==> src/rtl/divider_request_scheduler_if.sv <==
// Request, divider and response channels of the shared-divider scheduler.
// slave = scheduler side, master = requesters, divider and response consumer.
interface divider_request_scheduler_if #(
    parameter int N_REQ = 4,
    parameter int ID_W  = 2
);
    logic [N_REQ-1:0]    req_valid;
    logic [N_REQ-1:0]    req_ready;
    logic [16*N_REQ-1:0] req_dividend;
    logic [16*N_REQ-1:0] req_divisor;
    logic                div_start;
    logic [15:0]         div_dividend;
    logic [15:0]         div_divisor;
    logic                div_soft_rst;
    logic                div_done;
    logic [15:0]         div_quotient;
    logic [16:0]         div_remainder;
    logic                resp_valid;
    logic                resp_ready;
    logic [ID_W-1:0]     resp_id;
    logic [15:0]         resp_quotient;
    logic [16:0]         resp_remainder;
    logic [1:0]          resp_err;
    logic                busy;

    modport slave (
        input  req_valid, req_dividend, req_divisor,
        input  div_done, div_quotient, div_remainder,
        input  resp_ready,
        output req_ready, div_start, div_dividend, div_divisor, div_soft_rst,
        output resp_valid, resp_id, resp_quotient, resp_remainder, resp_err, busy
    );

    modport master (
        output req_valid, req_dividend, req_divisor,
        output div_done, div_quotient, div_remainder,
        output resp_ready,
        input  req_ready, div_start, div_dividend, div_divisor, div_soft_rst,
        input  resp_valid, resp_id, resp_quotient, resp_remainder, resp_err, busy
    );
endinterface

==> src/rtl/divider_request_scheduler.sv <==
// Round-robin scheduler sharing one divider among N_REQ requesters, with
// divide-by-zero bypass and a watchdog that soft-resets a hung divider.
//
// state | meaning
// IDLE  | waiting for a request; grants round-robin from rr_ptr
// ISSUE | one-cycle div_start pulse, watchdog cleared
// WAIT  | waiting for div_done or watchdog expiry
// RESP  | result presented on the response channel until accepted
module divider_request_scheduler #(
    parameter int N_REQ   = 4,
    parameter int ID_W    = 2,
    parameter int TIMEOUT = 40
) (
    input  logic                       clk,
    input  logic                       rst,
    divider_request_scheduler_if.slave bus
);
    localparam int                CNT_W     = (TIMEOUT > 1) ? $clog2(TIMEOUT) : 1;
    localparam logic [CNT_W-1:0]  WDOG_LAST = CNT_W'(TIMEOUT - 1);
    localparam logic [ID_W-1:0]   LAST_ID   = ID_W'(N_REQ - 1);

    typedef enum logic [1:0] {IDLE, ISSUE, WAIT, RESP} state_e;

    state_e           state_q;
    logic [ID_W-1:0]  rr_ptr_q;
    logic [ID_W-1:0]  cur_id_q;
    logic [15:0]      dividend_q;
    logic [15:0]      divisor_q;
    logic [CNT_W-1:0] wdog_q;
    logic             div_start_q;
    logic             resp_valid_q;
    logic [15:0]      quotient_q;
    logic [16:0]      remainder_q;
    logic [1:0]       err_q;

    logic             grant_found;
    logic [ID_W-1:0]  grant_id;
    logic [15:0]      grant_dividend;
    logic [15:0]      grant_divisor;
    logic             timeout_hit;

    // First valid requester at or after rr_ptr, wrapping at N_REQ.
    always_comb begin
        int              idx;
        logic [ID_W-1:0] cand;
        grant_found = 1'b0;
        grant_id    = '0;
        idx         = 0;
        cand        = '0;
        for (int k = 0; k < N_REQ; k++) begin
            idx = int'(rr_ptr_q) + k;
            if (idx >= N_REQ) begin
                idx = idx - N_REQ;
            end
            cand = ID_W'(idx);
            if (!grant_found && bus.req_valid[cand]) begin
                grant_found = 1'b1;
                grant_id    = cand;
            end
        end
    end

    assign grant_dividend = bus.req_dividend[16*grant_id +: 16];
    assign grant_divisor  = bus.req_divisor[16*grant_id +: 16];

    // Done on the final watchdog cycle takes priority over the abort.
    assign timeout_hit = (state_q == WAIT) && !bus.div_done && (wdog_q == WDOG_LAST);

    always_ff @(posedge clk or posedge rst) begin
        if (rst) begin
            state_q      <= IDLE;
            rr_ptr_q     <= '0;
            cur_id_q     <= '0;
            dividend_q   <= '0;
            divisor_q    <= '0;
            wdog_q       <= '0;
            div_start_q  <= 1'b0;
            resp_valid_q <= 1'b0;
            quotient_q   <= '0;
            remainder_q  <= '0;
            err_q        <= '0;
        end else begin
            case (state_q)
                IDLE: begin
                    if (grant_found) begin
                        cur_id_q   <= grant_id;
                        rr_ptr_q   <= (grant_id == LAST_ID) ? '0 : grant_id + 1'b1;
                        dividend_q <= grant_dividend;
                        divisor_q  <= grant_divisor;
                        if (grant_divisor == 16'd0) begin
                            quotient_q   <= 16'hFFFF;
                            remainder_q  <= {1'b0, grant_dividend};
                            err_q        <= 2'b01;
                            resp_valid_q <= 1'b1;
                            state_q      <= RESP;
                        end else begin
                            div_start_q <= 1'b1;
                            state_q     <= ISSUE;
                        end
                    end
                end
                ISSUE: begin
                    div_start_q <= 1'b0;
                    wdog_q      <= '0;
                    state_q     <= WAIT;
                end
                WAIT: begin
                    wdog_q <= wdog_q + 1'b1;
                    if (bus.div_done) begin
                        quotient_q   <= bus.div_quotient;
                        remainder_q  <= bus.div_remainder;
                        err_q        <= 2'b00;
                        resp_valid_q <= 1'b1;
                        state_q      <= RESP;
                    end else if (wdog_q == WDOG_LAST) begin
                        quotient_q   <= '0;
                        remainder_q  <= '0;
                        err_q        <= 2'b10;
                        resp_valid_q <= 1'b1;
                        state_q      <= RESP;
                    end
                end
                RESP: begin
                    if (bus.resp_ready) begin
                        resp_valid_q <= 1'b0;
                        state_q      <= IDLE;
                    end
                end
                default: state_q <= IDLE;
            endcase
        end
    end

    // rst gating keeps req_ready low while reset is held even with valid requests.
    assign bus.req_ready      = (state_q == IDLE && grant_found && !rst) ?
                                (N_REQ'(1) << grant_id) : '0;
    assign bus.div_start      = div_start_q;
    assign bus.div_dividend   = dividend_q;
    assign bus.div_divisor    = divisor_q;
    assign bus.div_soft_rst   = timeout_hit;
    assign bus.resp_valid     = resp_valid_q;
    assign bus.resp_id        = cur_id_q;
    assign bus.resp_quotient  = quotient_q;
    assign bus.resp_remainder = remainder_q;
    assign bus.resp_err       = err_q;
    assign bus.busy           = (state_q != IDLE);
endmodule

==> src/flat_wrapper.sv <==
// flat-port wrapper written by rule: the top's interface ports become plain ports
module divider_request_scheduler_flat 
#(
    parameter int N_REQ   = 4,
    parameter int ID_W    = 2,
    parameter int TIMEOUT = 40
)
  (clk, rst, bus_req_valid, bus_req_dividend, bus_req_divisor, bus_div_done, bus_div_quotient, bus_div_remainder, bus_resp_ready, bus_req_ready, bus_div_start, bus_div_dividend, bus_div_divisor, bus_div_soft_rst, bus_resp_valid, bus_resp_id, bus_resp_quotient, bus_resp_remainder, bus_resp_err, bus_busy);
  divider_request_scheduler_if #(.N_REQ(N_REQ), .ID_W(ID_W)) bus_i ();
  input  logic clk;
  input  logic rst;
  input wire logic [$bits(bus_i.req_valid)-1:0] bus_req_valid;
  input wire logic [$bits(bus_i.req_dividend)-1:0] bus_req_dividend;
  input wire logic [$bits(bus_i.req_divisor)-1:0] bus_req_divisor;
  input wire logic [$bits(bus_i.div_done)-1:0] bus_div_done;
  input wire logic [$bits(bus_i.div_quotient)-1:0] bus_div_quotient;
  input wire logic [$bits(bus_i.div_remainder)-1:0] bus_div_remainder;
  input wire logic [$bits(bus_i.resp_ready)-1:0] bus_resp_ready;
  output wire logic [$bits(bus_i.req_ready)-1:0] bus_req_ready;
  output wire logic [$bits(bus_i.div_start)-1:0] bus_div_start;
  output wire logic [$bits(bus_i.div_dividend)-1:0] bus_div_dividend;
  output wire logic [$bits(bus_i.div_divisor)-1:0] bus_div_divisor;
  output wire logic [$bits(bus_i.div_soft_rst)-1:0] bus_div_soft_rst;
  output wire logic [$bits(bus_i.resp_valid)-1:0] bus_resp_valid;
  output wire logic [$bits(bus_i.resp_id)-1:0] bus_resp_id;
  output wire logic [$bits(bus_i.resp_quotient)-1:0] bus_resp_quotient;
  output wire logic [$bits(bus_i.resp_remainder)-1:0] bus_resp_remainder;
  output wire logic [$bits(bus_i.resp_err)-1:0] bus_resp_err;
  output wire logic [$bits(bus_i.busy)-1:0] bus_busy;
  assign bus_i.req_valid = bus_req_valid;
  assign bus_i.req_dividend = bus_req_dividend;
  assign bus_i.req_divisor = bus_req_divisor;
  assign bus_i.div_done = bus_div_done;
  assign bus_i.div_quotient = bus_div_quotient;
  assign bus_i.div_remainder = bus_div_remainder;
  assign bus_i.resp_ready = bus_resp_ready;
  assign bus_req_ready = bus_i.req_ready;
  assign bus_div_start = bus_i.div_start;
  assign bus_div_dividend = bus_i.div_dividend;
  assign bus_div_divisor = bus_i.div_divisor;
  assign bus_div_soft_rst = bus_i.div_soft_rst;
  assign bus_resp_valid = bus_i.resp_valid;
  assign bus_resp_id = bus_i.resp_id;
  assign bus_resp_quotient = bus_i.resp_quotient;
  assign bus_resp_remainder = bus_i.resp_remainder;
  assign bus_resp_err = bus_i.resp_err;
  assign bus_busy = bus_i.busy;
  divider_request_scheduler #(.N_REQ(N_REQ), .ID_W(ID_W), .TIMEOUT(TIMEOUT)) u_core (.clk(clk), .rst(rst), .bus(bus_i));
endmodule
==> config.mk <==
export PLATFORM = ihp-sg13g2
export DESIGN_NAME = divider_request_scheduler_flat
export DESIGN_NICKNAME = d
export VERILOG_FILES = /design/src/rtl/divider_request_scheduler_if.sv /design/src/rtl/divider_request_scheduler.sv /design/src/flat_wrapper.sv
export SDC_FILE = /design/constraint.sdc
export NUM_CORES = 1
export LEC_CHECK = 0
export ABC_AREA = 1
export BUFFER_PORTS_ARGS = -buffer_cell sg13g2_buf_4
export CORE_MARGIN = 22
export CORE_UTILIZATION = 38
export DETAILED_ROUTE_END_ITERATION = 10
export PLACE_DENSITY = 0.74
export SLEW_MARGIN = 20
export SYNTH_ARGS = -nofsm -noshare
export SYNTH_HDL_FRONTEND = slang
export SYNTH_SLANG_ARGS = --single-unit
==> constraint.sdc <==
create_clock -name clk -period 5.1 [get_ports clk]
set_input_delay 1.02 -clock clk [delete_from_list [all_inputs] [get_ports clk]]
set_output_delay 1.02 -clock clk [all_outputs]
set_load 0.005 [all_outputs]
==> summary.md, run 1 <==
| Metric | Value |
|---|---|
| Status | `finished, violations left` |
| Violations in the final reports | `fanout limit` |
| Count of fill cells added during filler insertion | `1284` |
| Kind of cell adding the most delay to the critical path | `simple AND/OR/NAND/NOR gates` |
| DR vias | `5241` |
| Slack of the critical path | `1600 ps` |
| CP most frequent cell | `sg13g2_nand2_1` |
| Cell variety after synth | `26` |
| Grt total ovfl | `0` |
| Ratio of final minimum period to clock period | `68.5%` |
| Width of the die | `198 um` |
| End-of-flow core utilization | `57.1%` |
| Layout Skew | `5.39 ps` |
| Total area of multi-input combinational cells | `4230 um^2` |
| Transition time at the pin with the least slew margin | `397 ps` |
| Kind of launch point of the worst setup path | `primary input` |
| Pins over their fanout limit | `1` |
| Clock Sink Count | `81` |
| Slowest library cell on the worst path | `sg13g2_buf_1` |
| Core Area | `23200 um^2` |
| Hold slack final | `292 ps` |
| Required time reported for the critical path endpoint | `4080 ps` |
| Number of flip-flops and latches in the synthesized netlist | `81` |
| Number of instances in the synthesized netlist | `639` |
| Average wire per standard cell | `29.0 um` |
| Post-CTS resize count | `0` |
| Hpwl dp | `23400 um` |
| Fraction of synthesized cell area taken by the top area cell type | `44.3%` |
| Combined flip-flop and latch cell area | `3970 um^2` |
| Post-CTS Hold Fix Bufs | `0` |
| Post-CTS setup-driven buffer insertion count | `0` |
| Kind of end point of the critical path | `output port` |
| Starting DRC count in detailed routing | `221` |
| Critical Path, Cell by Cell | `buf_4, inv_1, nand2_1, nand2_1, nor2_1, o21ai_1, nand2_1, nor2b_2, buf_1, buf_1, nand2_2, nor3_1, buf_4` |
| Netlist area before placement | `8970 um^2` |
| Worst-case headroom to the max-slew limit | `84.2%` |
| Post-synthesis area per instance | `14.0 um^2` |
| Synthesized netlist net count | `808` |
| Number of design rule violations left after detail routing | `0` |
| Number of tap instances | `0` |
| Kind of critical path | `in -> out` |
| Global-route wire length before repair | `40200 um` |
| Chip height | `198 um` |
| Largest buffer count on any clock path | `2` |
| Minimum clock period after layout | `3500 ps` |
| RSZ-0062 raised after global routing | `false` |
| Most area-hungry cell type in the Yosys netlist | `sg13g2_dfrbpq_1` |
| Number of buffer cells added on primary ports | `245` |
| Data arrival time of the critical path | `2480 ps` |
| Synth-to-Final Area Change | `47.3%` |
| Post-route antenna net violation count | `0` |
| Syn. warnings | `1` |
| Final layout net count | `1093` |
| Final TNS setup | `0 ps` |
| Clock transition at the register clock pins on the worst setup and hold paths after CTS | `30 ps` |
| Drt total wl | `27100 um` |
| # rows | `40` |
| First-pass detailed-route iteration total | `4` |
| Final hold vios | `0` |
| Initial core utilization | `38.7%` |
| TritonCTS Buffers | `17` |
| Clock Root Buffer | `sg13g2_buf_8` |
| Per-cell via count in the routed design | `5.59` |
| Ports | `246` |
| Vias in the first global route | `5505` |
| Overall global routing resource usage | `9.26%` |
| Initial antenna violation count | `0` |
| Die Outline Area | `39000 um^2` |
| Share of final-layout standard cells stronger than drive strength 1 | `31.1%` |
| Antenna diode instance count | `0` |
| Max Freq | `286 MHz` |
| Placer congestion estimate | `0.641` |
| Sequential share of the synthesized area | `44.3%` |
| Final setup violation count | `0` |
| Worst path buffer plus inverter count | `5` |
| Pin count of the biggest net entering global routing | `17` |
| Number of H-tree levels | `4` |
| Register-to-register setup slack | `1960 ps` |
| Type of the tightest min-delay check | `reg -> reg` |
| Clock latency of the later-clocked register in the worst-skew pair | `290 ps` |
| Slew Viols, Final | `0` |
| Max FO, Critical Path | `8` |
| TritonCTS clock tree | `built` |
| Peak per-stage delay on the critical path | `190 ps` |
| Worst setup slack after placement | `1340 ps` |
| Ranking of synthesized cells by area | `sg13g2_dfrbpq_1 44%, sg13g2_nand2_1 15%, sg13g2_nor2_1 5.3%` |
| Maxcap violations | `0` |
[cell usage in the layout (no fill, tap or decap), drive strengths merged]
cell    synthesis  final
a21o            2      2
a21oi          38     38
a22oi          41     41
buf            37    320
dfrbpq         81     81
inv            36     51
mux2           16     16
nand2         203    203
nand2b          4      4
nand3          37     37
nand4           2      2
nor2           76     76
nor2b          16     16
nor3            6      6
o21ai          41     41
or2             1      1
xnor2           1      1
xor2            1      1
[worst reg2reg max path: stages (launching register included)]
cell             delay (ps)
sg13g2_dfrbpq_1         270
sg13g2_buf_1            200
sg13g2_nand2_1           80
sg13g2_nand2_1           60
sg13g2_nor2_1            50
sg13g2_o21ai_1          130
sg13g2_nand3_1          370
sg13g2_nor2_2           180
sg13g2_buf_1            190
sg13g2_buf_1            200
sg13g2_nand2_1           90
sg13g2_nand2_1           50
sg13g2_nor2_2            50
sg13g2_nand2_2           40
sg13g2_inv_1             30
sg13g2_nand2_1           30
sg13g2_nor2_1            50
sg13g2_nand2_2           60
sg13g2_nand2_2           70
sg13g2_nand2_2           70
sg13g2_buf_1            130
sg13g2_buf_1            130
sg13g2_buf_1            170
sg13g2_buf_1            180
sg13g2_nand2_1           70
sg13g2_o21ai_1           50
[layout make-up]
class / instances / area share [%]
clock buffer: 17 / 5.67
clock inverter: 15 / 0.618
inverter: 36 / 1.59
multi-input combinational: 485 / 32.0
sequential: 81 / 30.0
timing repair buffer: 303 / 30.1
[flip-flops by register name, indices dropped and copies added, names as in the netlist]
signal,cells
u_core.rr_ptr_q,2
u_core.wdog_q,6
u_core.bus.resp_err,2
u_core.bus.resp_id,2
u_core.bus.resp_remainder,17
u_core.bus.div_divisor,16
u_core.bus.div_dividend,16
u_core.state_q,2
u_core.bus.resp_quotient,16
u_core.bus.div_start,1
u_core.bus.resp_valid,1
[routing by layer]
layer   vias to the layer above  part of all wire, %  GRT usage, %  routed length [um]
Metal1                     2750                    -             -                   -
Metal4                        0                  1.7             0                 462
Metal3                       71                   51          16.8               13900
Metal2                     2420                   47          20.6               12700
Metal5                        -                    0             0                   0
[worst paths after layout]
| check | endpoint | startpoint | cells past startpoint |
|---|---|---|---|
| worst max-delay path | bus_req_ready[0] | bus_req_valid[2] | 13 |
| worst min-delay path | u_core.bus.resp_valid | u_core.bus.resp_valid | 2 |
| worst max register to register | u_core.bus.resp_remainder[4] | u_core.rr_ptr_q[0] | 25 |
| worst min register to register | u_core.bus.resp_valid | u_core.bus.resp_valid | 2 |
| max in group asynchronous | u_core.bus.resp_remainder[6] | rst | 6 |
| min in group asynchronous | u_core.bus.resp_id[1] | rst | 2 |
[logic make-up after synthesis]
family / Yosys count / share of synthesized area (%)
and+or+nand+nor: 345 / 30.3
buffers and inverters: 73 / 8.62
xor gates and xnor gates: 2 / 0.324
muxes: 16 / 3.24
DFF: 81 / 44.3
AOI/OAI and AO/OA: 122 / 13.2
[cell usage after synthesis (all sizes together)]
library cell	n
a21o	2
a21oi	38
a22oi	41
buf	37
dfrbpq	81
inv	36
mux2	16
nand2	203
nand2b	4
nand3	37
nand4	2
nor2	76
nor2b	16
nor3	6
o21ai	41
or2	1
xnor2	1
xor2	1
[stage by stage]
stage / area, um^2 / cells
detailed placement: 12400 / 905
finish: 13200 / 937
CTS: 13200 / 937
global placement: 12400 / 905
floorplan: 8970 / 639
global route: 13200 / 937
Power of run 1 is left out: the tool's default activity adds up to more than one toggle a clock period on the data nets, which glitch-free logic cannot reach.
==> run 2: changes to the inputs <==
==> constraint.sdc (replaced) <==
create_clock -name clk -period 3.4 [get_ports clk]
set_input_delay 0.68 -clock clk [delete_from_list [all_inputs] [get_ports clk]]
set_output_delay 0.68 -clock clk [all_outputs]
set_load 0.005 [all_outputs]
==> run 2 against run 1 <==
Effect of this change: the run still ends with fanout limit unresolved; die area did not move; flip-flop and latch count did not move; sequential share of layout area fell by 0.082 points; utilization rose by 0.16 points; largest cell class unchanged.
==> summary.md, run 2 (synthesis results as in run 1) <==
| Metric | Value |
|---|---|
| Status | `finished, violations left` |
| Violations in the final reports | `fanout limit` |
| Worst hold path cell count | `2 (unchanged)` |
| Crit path launch | `u_core.rr_ptr_q[0]` |
| Transition time at the pin with the least slew margin | `311 ps (-86.1 ps)` |
| Number of buffer cells added on primary ports | `245 (unchanged)` |
| Initial core utilization | `38.7% (unchanged)` |
| Vias in the first global route | `5383 (-2.2%)` |
| Starting DRC count in detailed routing | `276 (+25%)` |
| Post-CTS resize count | `0 (unchanged)` |
| Per-cell via count in the routed design | `5.52 (-1.3%)` |
| Kind of launch point of the worst setup path | `flip-flop` |
| Maxcap violations | `0 (unchanged)` |
| Final TNS setup | `0 ps (unchanged)` |
| Average wire per standard cell | `28.6 um (-1.3%)` |
| Initial antenna violation count | `0 (unchanged)` |
| Max FO, Critical Path | `7 (-1)` |
| Core Area | `23200 um^2 (unchanged)` |
| Synth-to-Final Area Change | `47.8%` |
| Worst-case headroom to the max-slew limit | `87.6% (+3.4 points)` |
| Commonest non-fill, non-tap cell in the layout | `sg13g2_buf_4` |
| Ports | `246 (unchanged)` |
| # rows | `40 (unchanged)` |
| Final layout net count | `1098 (+0.46%)` |
| TritonCTS clock tree | `built` |
| Required time reported for the critical path endpoint | `2720 ps (-1360 ps)` |
| Ratio of final minimum period to clock period | `80.5%` |
| Final hold vios | `0 (unchanged)` |
| Kind of critical path | `reg -> out` |
| Launching point of the worst reg2reg path | `u_core.rr_ptr_q[0]` |
| Minimum clock period after layout | `2740 ps` |
| Post-CTS Hold Fix Bufs | `0 (unchanged)` |
| Pins over their fanout limit | `1 (unchanged)` |
| First-pass detailed-route iteration total | `4 (unchanged)` |
| Largest buffer count on any clock path | `2 (unchanged)` |
| Most frequent cells in the layout | `245 x sg13g2_buf_4, 189 x sg13g2_nand2_1, 81 x sg13g2_dfrbpq_1, 66 x sg13g2_nor2_1, 63 x sg13g2_buf_1` |
| Clock Sink Count | `81 (unchanged)` |
| Hpwl dp | `23200 um (-0.86%)` |
| Final setup violation count | `0 (unchanged)` |
| Largest register FFs | `17 (unchanged)` |
| Type of the tightest min-delay check | `reg -> reg` |
| Pin count of the biggest net entering global routing | `17 (unchanged)` |
| Share of final-layout standard cells stronger than drive strength 1 | `30.9% (-0.16 points)` |
| Count of fill cells added during filler insertion | `1321 (+2.9%)` |
| Endpoint of the worst hold-timing path | `u_core.bus.resp_remainder[15]` |
| Endpoint of the worst-slack reg-to-reg timing path | `u_core.bus.resp_quotient[4]` |
| Width of the die | `198 um (unchanged)` |
| Clock latency of the later-clocked register in the worst-skew pair | `300 ps (about the same)` |
| Worst min-delay path startpoint | `u_core.bus.resp_remainder[15]` |
| Die Outline Area | `39000 um^2 (unchanged)` |
| Post-route antenna net violation count | `0 (unchanged)` |
| Number of H-tree levels | `4 (unchanged)` |
| Grt total ovfl | `0 (unchanged)` |
| Layout Skew | `9.51 ps (+4.12 ps)` |
| RSZ-0062 raised after global routing | `false` |
| Number of design rule violations left after detail routing | `0 (unchanged)` |
| Max Freq | `366 MHz` |
| Post-CTS setup-driven buffer insertion count | `0 (unchanged)` |
| Slew Viols, Final | `0 (unchanged)` |
| Placer congestion estimate | `0.637 (-0.62%)` |
| Kind of end point of the critical path | `output port` |
| Register-to-register setup slack | `760 ps (-1200 ps)` |
| TritonCTS Buffers | `17 (unchanged)` |
| Clock Root Buffer | `sg13g2_buf_8` |
| Clock transition at the register clock pins on the worst setup and hold paths after CTS | `30 ps (about the same)` |
| Overall global routing resource usage | `9.14% (-0.13 points)` |
| Number of tap instances | `0 (unchanged)` |
| Global-route wire length before repair | `39200 um (-2.6%)` |
| R2R cell count | `23 (-8.0%)` |
| Chip height | `198 um (unchanged)` |
| Antenna diode instance count | `0 (unchanged)` |
| Data arrival time of the critical path | `2060 ps (-420 ps)` |
| DR vias | `5198 (-0.82%)` |
| Drt total wl | `26900 um (-0.74%)` |
-- run 2: changes by cell type in the layout (fill, tap and decap cells not counted) --
cell          previous run  this run
sg13g2_buf_1            58        63
-- run 2: how the worst max path moves through the flow --
stage | to | slack [ps]
after floorplan | u_core.bus.div_dividend[0] | 1110
after global placement | u_core.bus.resp_quotient[4] | 570
after detailed placement | u_core.bus.resp_quotient[1] | 480
after CTS | bus_req_ready[3] | 660
after global routing | u_core.bus.resp_quotient[5] | 420
final | bus_req_ready[3] | 660
-- run 2: through the flow --
step / instance area [um^2] / setup WS (ps) / hold slack [ps] / utilization (%) / instances
after CTS: 13200 / 665 / 293 / 57.2 / 942
after global placement: 12400 / 568 / 280 / 53.6 / 910
after detailed placement: 12400 / 480 / 283 / 53.6 / 910
after global routing: 13200 / 417 / 304 / 57.2 / 942
after floorplan: 8970 / 1110 / 268 / - / 639
final: 13200 / 664 / 290 / 57.2 / 942
-- run 2: layout make-up --
type | count | area (um^2) | area share [%]
timing repair buffer | 308 | 4010 | 30.3
clock buffer | 17 | 749 | 5.66
clock inverter | 15 | 81.6 | 0.616
inverter | 36 | 210 | 1.59
multi-input combinational | 485 | 4230 | 31.9
sequential | 81 | 3970 | 30.0
-- run 2: worst max-delay path, stage by stage, from the launching register on --
cell	delay, ps
sg13g2_dfrbpq_1	270
sg13g2_inv_4	60
sg13g2_buf_1	130
sg13g2_nand2_1	70
sg13g2_nand2_1	90
sg13g2_nor2_1	130
sg13g2_nand4_1	170
sg13g2_nand3_1	150
sg13g2_buf_1	180
sg13g2_nand2_1	250
sg13g2_nor3_1	140
sg13g2_buf_4	130
-- run 2: routing by layer --
layer	wire [um]	part of all wire (%)	track usage (%)	vias up
Metal5	6	0.022	0	-
Metal4	655	2.4	0.0573	2
Metal3	13300	50	15.9	81
Metal2	12900	48	21.1	2356
Metal1	-	-	-	2759
Power of run 2 is left out for the same reason.
==> run 3: changes to the inputs <==
--- a/config.mk
+++ b/config.mk
@@ -10,7 +10,7 @@
 export CORE_MARGIN = 22
 export CORE_UTILIZATION = 38
 export DETAILED_ROUTE_END_ITERATION = 10
-export PLACE_DENSITY = 0.74
+export PLACE_DENSITY = 0.76
 export SLEW_MARGIN = 20
 export SYNTH_ARGS = -nofsm -noshare
 export SYNTH_HDL_FRONTEND = slang
==> constraint.sdc (replaced) <==
create_clock -name clk -period 2.5 [get_ports clk]
set_input_delay 0.5 -clock clk [delete_from_list [all_inputs] [get_ports clk]]
set_output_delay 0.5 -clock clk [all_outputs]
set_load 0.005 [all_outputs]
==> run 3 against run 2 <==
Effect of this change: the flow still finishes with violations (fanout limit); first-iteration DRC count fell by 18%; non-clock buffer count rose by 21; sequential share of layout area fell by 0.63 points; critical path depth did not move; worst setup slack got worse by 450 ps; via count rose by 2.7%; critical path type unchanged; critical endpoint unchanged; largest cell class is now non-clock buffers; highest routed layer is now Metal4.
==> summary.md, run 3 (synthesis results as in run 1) <==
| Metric | Value |
|---|---|
| Number of H-tree levels | `4 (unchanged)` |
| Data arrival time of the critical path | `1790 ps (-270 ps)` |
| Slack of the critical path | `212 ps (-453 ps)` |
| Commonest non-fill, non-tap cell in the layout | `sg13g2_buf_4` |
| Pin count of the biggest net entering global routing | `17 (unchanged)` |
| Starting DRC count in detailed routing | `226 (-18%)` |
| First-pass detailed-route iteration total | `4 (unchanged)` |
| Required time reported for the critical path endpoint | `2000 ps (-720 ps)` |
| Final TNS setup | `0 ps (unchanged)` |
| Width of the die | `198 um (unchanged)` |
| Clock Sink Count | `81 (unchanged)` |
| TritonCTS clock tree | `built` |
| Final hold vios | `0 (unchanged)` |
| Share of final-layout standard cells stronger than drive strength 1 | `32.7% (+1.8 points)` |
| Clock transition at the register clock pins on the worst setup and hold paths after CTS | `30 ps (about the same)` |
| Crit path launch | `u_core.rr_ptr_q[0]` |
| Placer congestion estimate | `0.638 (+0.30%)` |
| Status | `finished, violations left` |
| Kind of critical path | `reg -> out` |
| Post-CTS Hold Fix Bufs | `0 (unchanged)` |
| Endpoint of the worst hold-timing path | `u_core.bus.resp_quotient[2]` |
| Initial antenna violation count | `0 (unchanged)` |
| Register-to-register setup slack | `220 ps (-540 ps)` |
| DR vias | `5336 (+2.7%)` |
| Worst min-delay path startpoint | `u_core.bus.resp_quotient[2]` |
| Number of buffer cells added on primary ports | `245 (unchanged)` |
| Count of fill cells added during filler insertion | `1300 (-1.6%)` |
| Maxcap violations | `0 (unchanged)` |
| Number of tap instances | `0 (unchanged)` |
| Clock Root Buffer | `sg13g2_buf_8` |
| Violations in the final reports | `fanout limit` |
| Endpoint of the worst-slack reg-to-reg timing path | `u_core.bus.resp_remainder[11]` |
| Drt total wl | `27800 um (+3.1%)` |
| R2R cell count | `25 (+8.7%)` |
| Die Outline Area | `39000 um^2 (unchanged)` |
| Layout Skew | `12.5 ps (+2.95 ps)` |
| Ports | `246 (unchanged)` |
| Kind of launch point of the worst setup path | `flip-flop` |
| Pins over their fanout limit | `1 (unchanged)` |
| Number of design rule violations left after detail routing | `0 (unchanged)` |
| Worst-case headroom to the max-slew limit | `87.3% (-0.32 points)` |
| Final setup violation count | `0 (unchanged)` |
| Launching point of the worst reg2reg path | `u_core.rr_ptr_q[0]` |
| Largest buffer count on any clock path | `2 (unchanged)` |
| Overall global routing resource usage | `9.45% (+0.31 points)` |
| Combined flip-flop and latch cell area | `3970 um^2 (about the same)` |
| Slew Viols, Final | `0 (unchanged)` |
| Hpwl dp | `23800 um (+3.0%)` |
| Clock latency of the later-clocked register in the worst-skew pair | `300 ps (about the same)` |
| Final layout net count | `1119 (+1.9%)` |
| TritonCTS Buffers | `17 (unchanged)` |
| Global-route wire length before repair | `40900 um (+4.5%)` |
| Most frequent cells in the layout | `251 x sg13g2_buf_4, 189 x sg13g2_nand2_1, 80 x sg13g2_dfrbpq_1, 64 x sg13g2_buf_1, 63 x sg13g2_nor2_1` |
| Total area of multi-input combinational cells | `4240 um^2 (+0.26%)` |
| Post-route antenna net violation count | `0 (unchanged)` |
| Transition time at the pin with the least slew margin | `319 ps (+7.94 ps)` |
| Chip height | `198 um (unchanged)` |
| Max Freq | `437 MHz` |
| Vias in the first global route | `5534 (+2.8%)` |
| Worst hold path cell count | `2 (unchanged)` |
| Minimum clock period after layout | `2290 ps` |
| Ratio of final minimum period to clock period | `91.5%` |
| Average wire per standard cell | `28.9 um (+0.90%)` |
| Per-cell via count in the routed design | `5.54 (+0.42%)` |
| Core Area | `23200 um^2 (unchanged)` |
| Synth-to-Final Area Change | `51.0%` |
| Kind of end point of the critical path | `output port` |
| Antenna diode instance count | `0 (unchanged)` |
| Grt total ovfl | `0 (unchanged)` |
| Max FO, Critical Path | `8 (+1)` |
| Worst setup slack after placement | `-38.1 ps (-518 ps)` |
| Type of the tightest min-delay check | `reg -> reg` |
| Initial core utilization | `38.7% (unchanged)` |
| # rows | `40 (unchanged)` |
| Largest register FFs | `17 (unchanged)` |
-- run 3: cell count changes in the layout (fill, tap and decap cells not counted), sizes merged --
cell and delta:
buf +21
-- run 3: layout make-up --
type / count / area share [%]
timing repair buffer: 329 / 31.7
multi-input combinational: 485 / 31.3
sequential: 81 / 29.3
clock buffer: 17 / 5.53
inverter: 36 / 1.55
clock inverter: 15 / 0.603
-- run 3: layer usage --
layer | vias up | global-route usage (%) | wire length (um)
Metal4 | 0 | 0 | 454
Metal3 | 82 | 16.3 | 13600
Metal5 | - | 0 | 0
Metal2 | 2445 | 22.0 | 13700
Metal1 | 2809 | - | -
-- run 3: per-stage QoR --
step	instance area [um^2]	instances	utilization, %	hold WS (ps)
after detailed placement	12600	925	54.6	285
after global routing	13500	963	58.5	301
final	13500	963	58.5	292
after global placement	12600	925	54.6	280
after CTS	13500	957	58.2	294
after floorplan	8970	639	-	268
-- run 3: worst max-delay path: stages (launching register included) --
cell	delay [ps]
sg13g2_dfrbpq_2	230
sg13g2_buf_4	140
sg13g2_nor2_1	40
sg13g2_nor2_1	80
sg13g2_nor2_1	60
sg13g2_nor2_2	60
sg13g2_nand3_1	100
sg13g2_nand3_1	140
sg13g2_nand2_1	210
sg13g2_buf_1	120
sg13g2_nor3_1	160
sg13g2_buf_4	150
-- run 3: how the worst max path moves through the flow --
stage | endpoint | slack, ps
6_report | bus_req_ready[3] | 210
5_1_grt | u_core.bus.resp_remainder[0] | -20
4_1_cts | u_core.bus.resp_quotient[12] | 110
3_5_place_dp | u_core.bus.resp_quotient[12] | -40
3_3_place_gp | u_core.bus.resp_remainder[8] | 20
2_1_floorplan | u_core.bus.div_dividend[0] | 390
-- run 3: what timing repair did --
action / CTS / global route
setup buffers: 0 / 6
resized for setup: 0 / 8
endpoints found under the setup margin: 0 / 36
Power of run 3 is left out for the same reason.
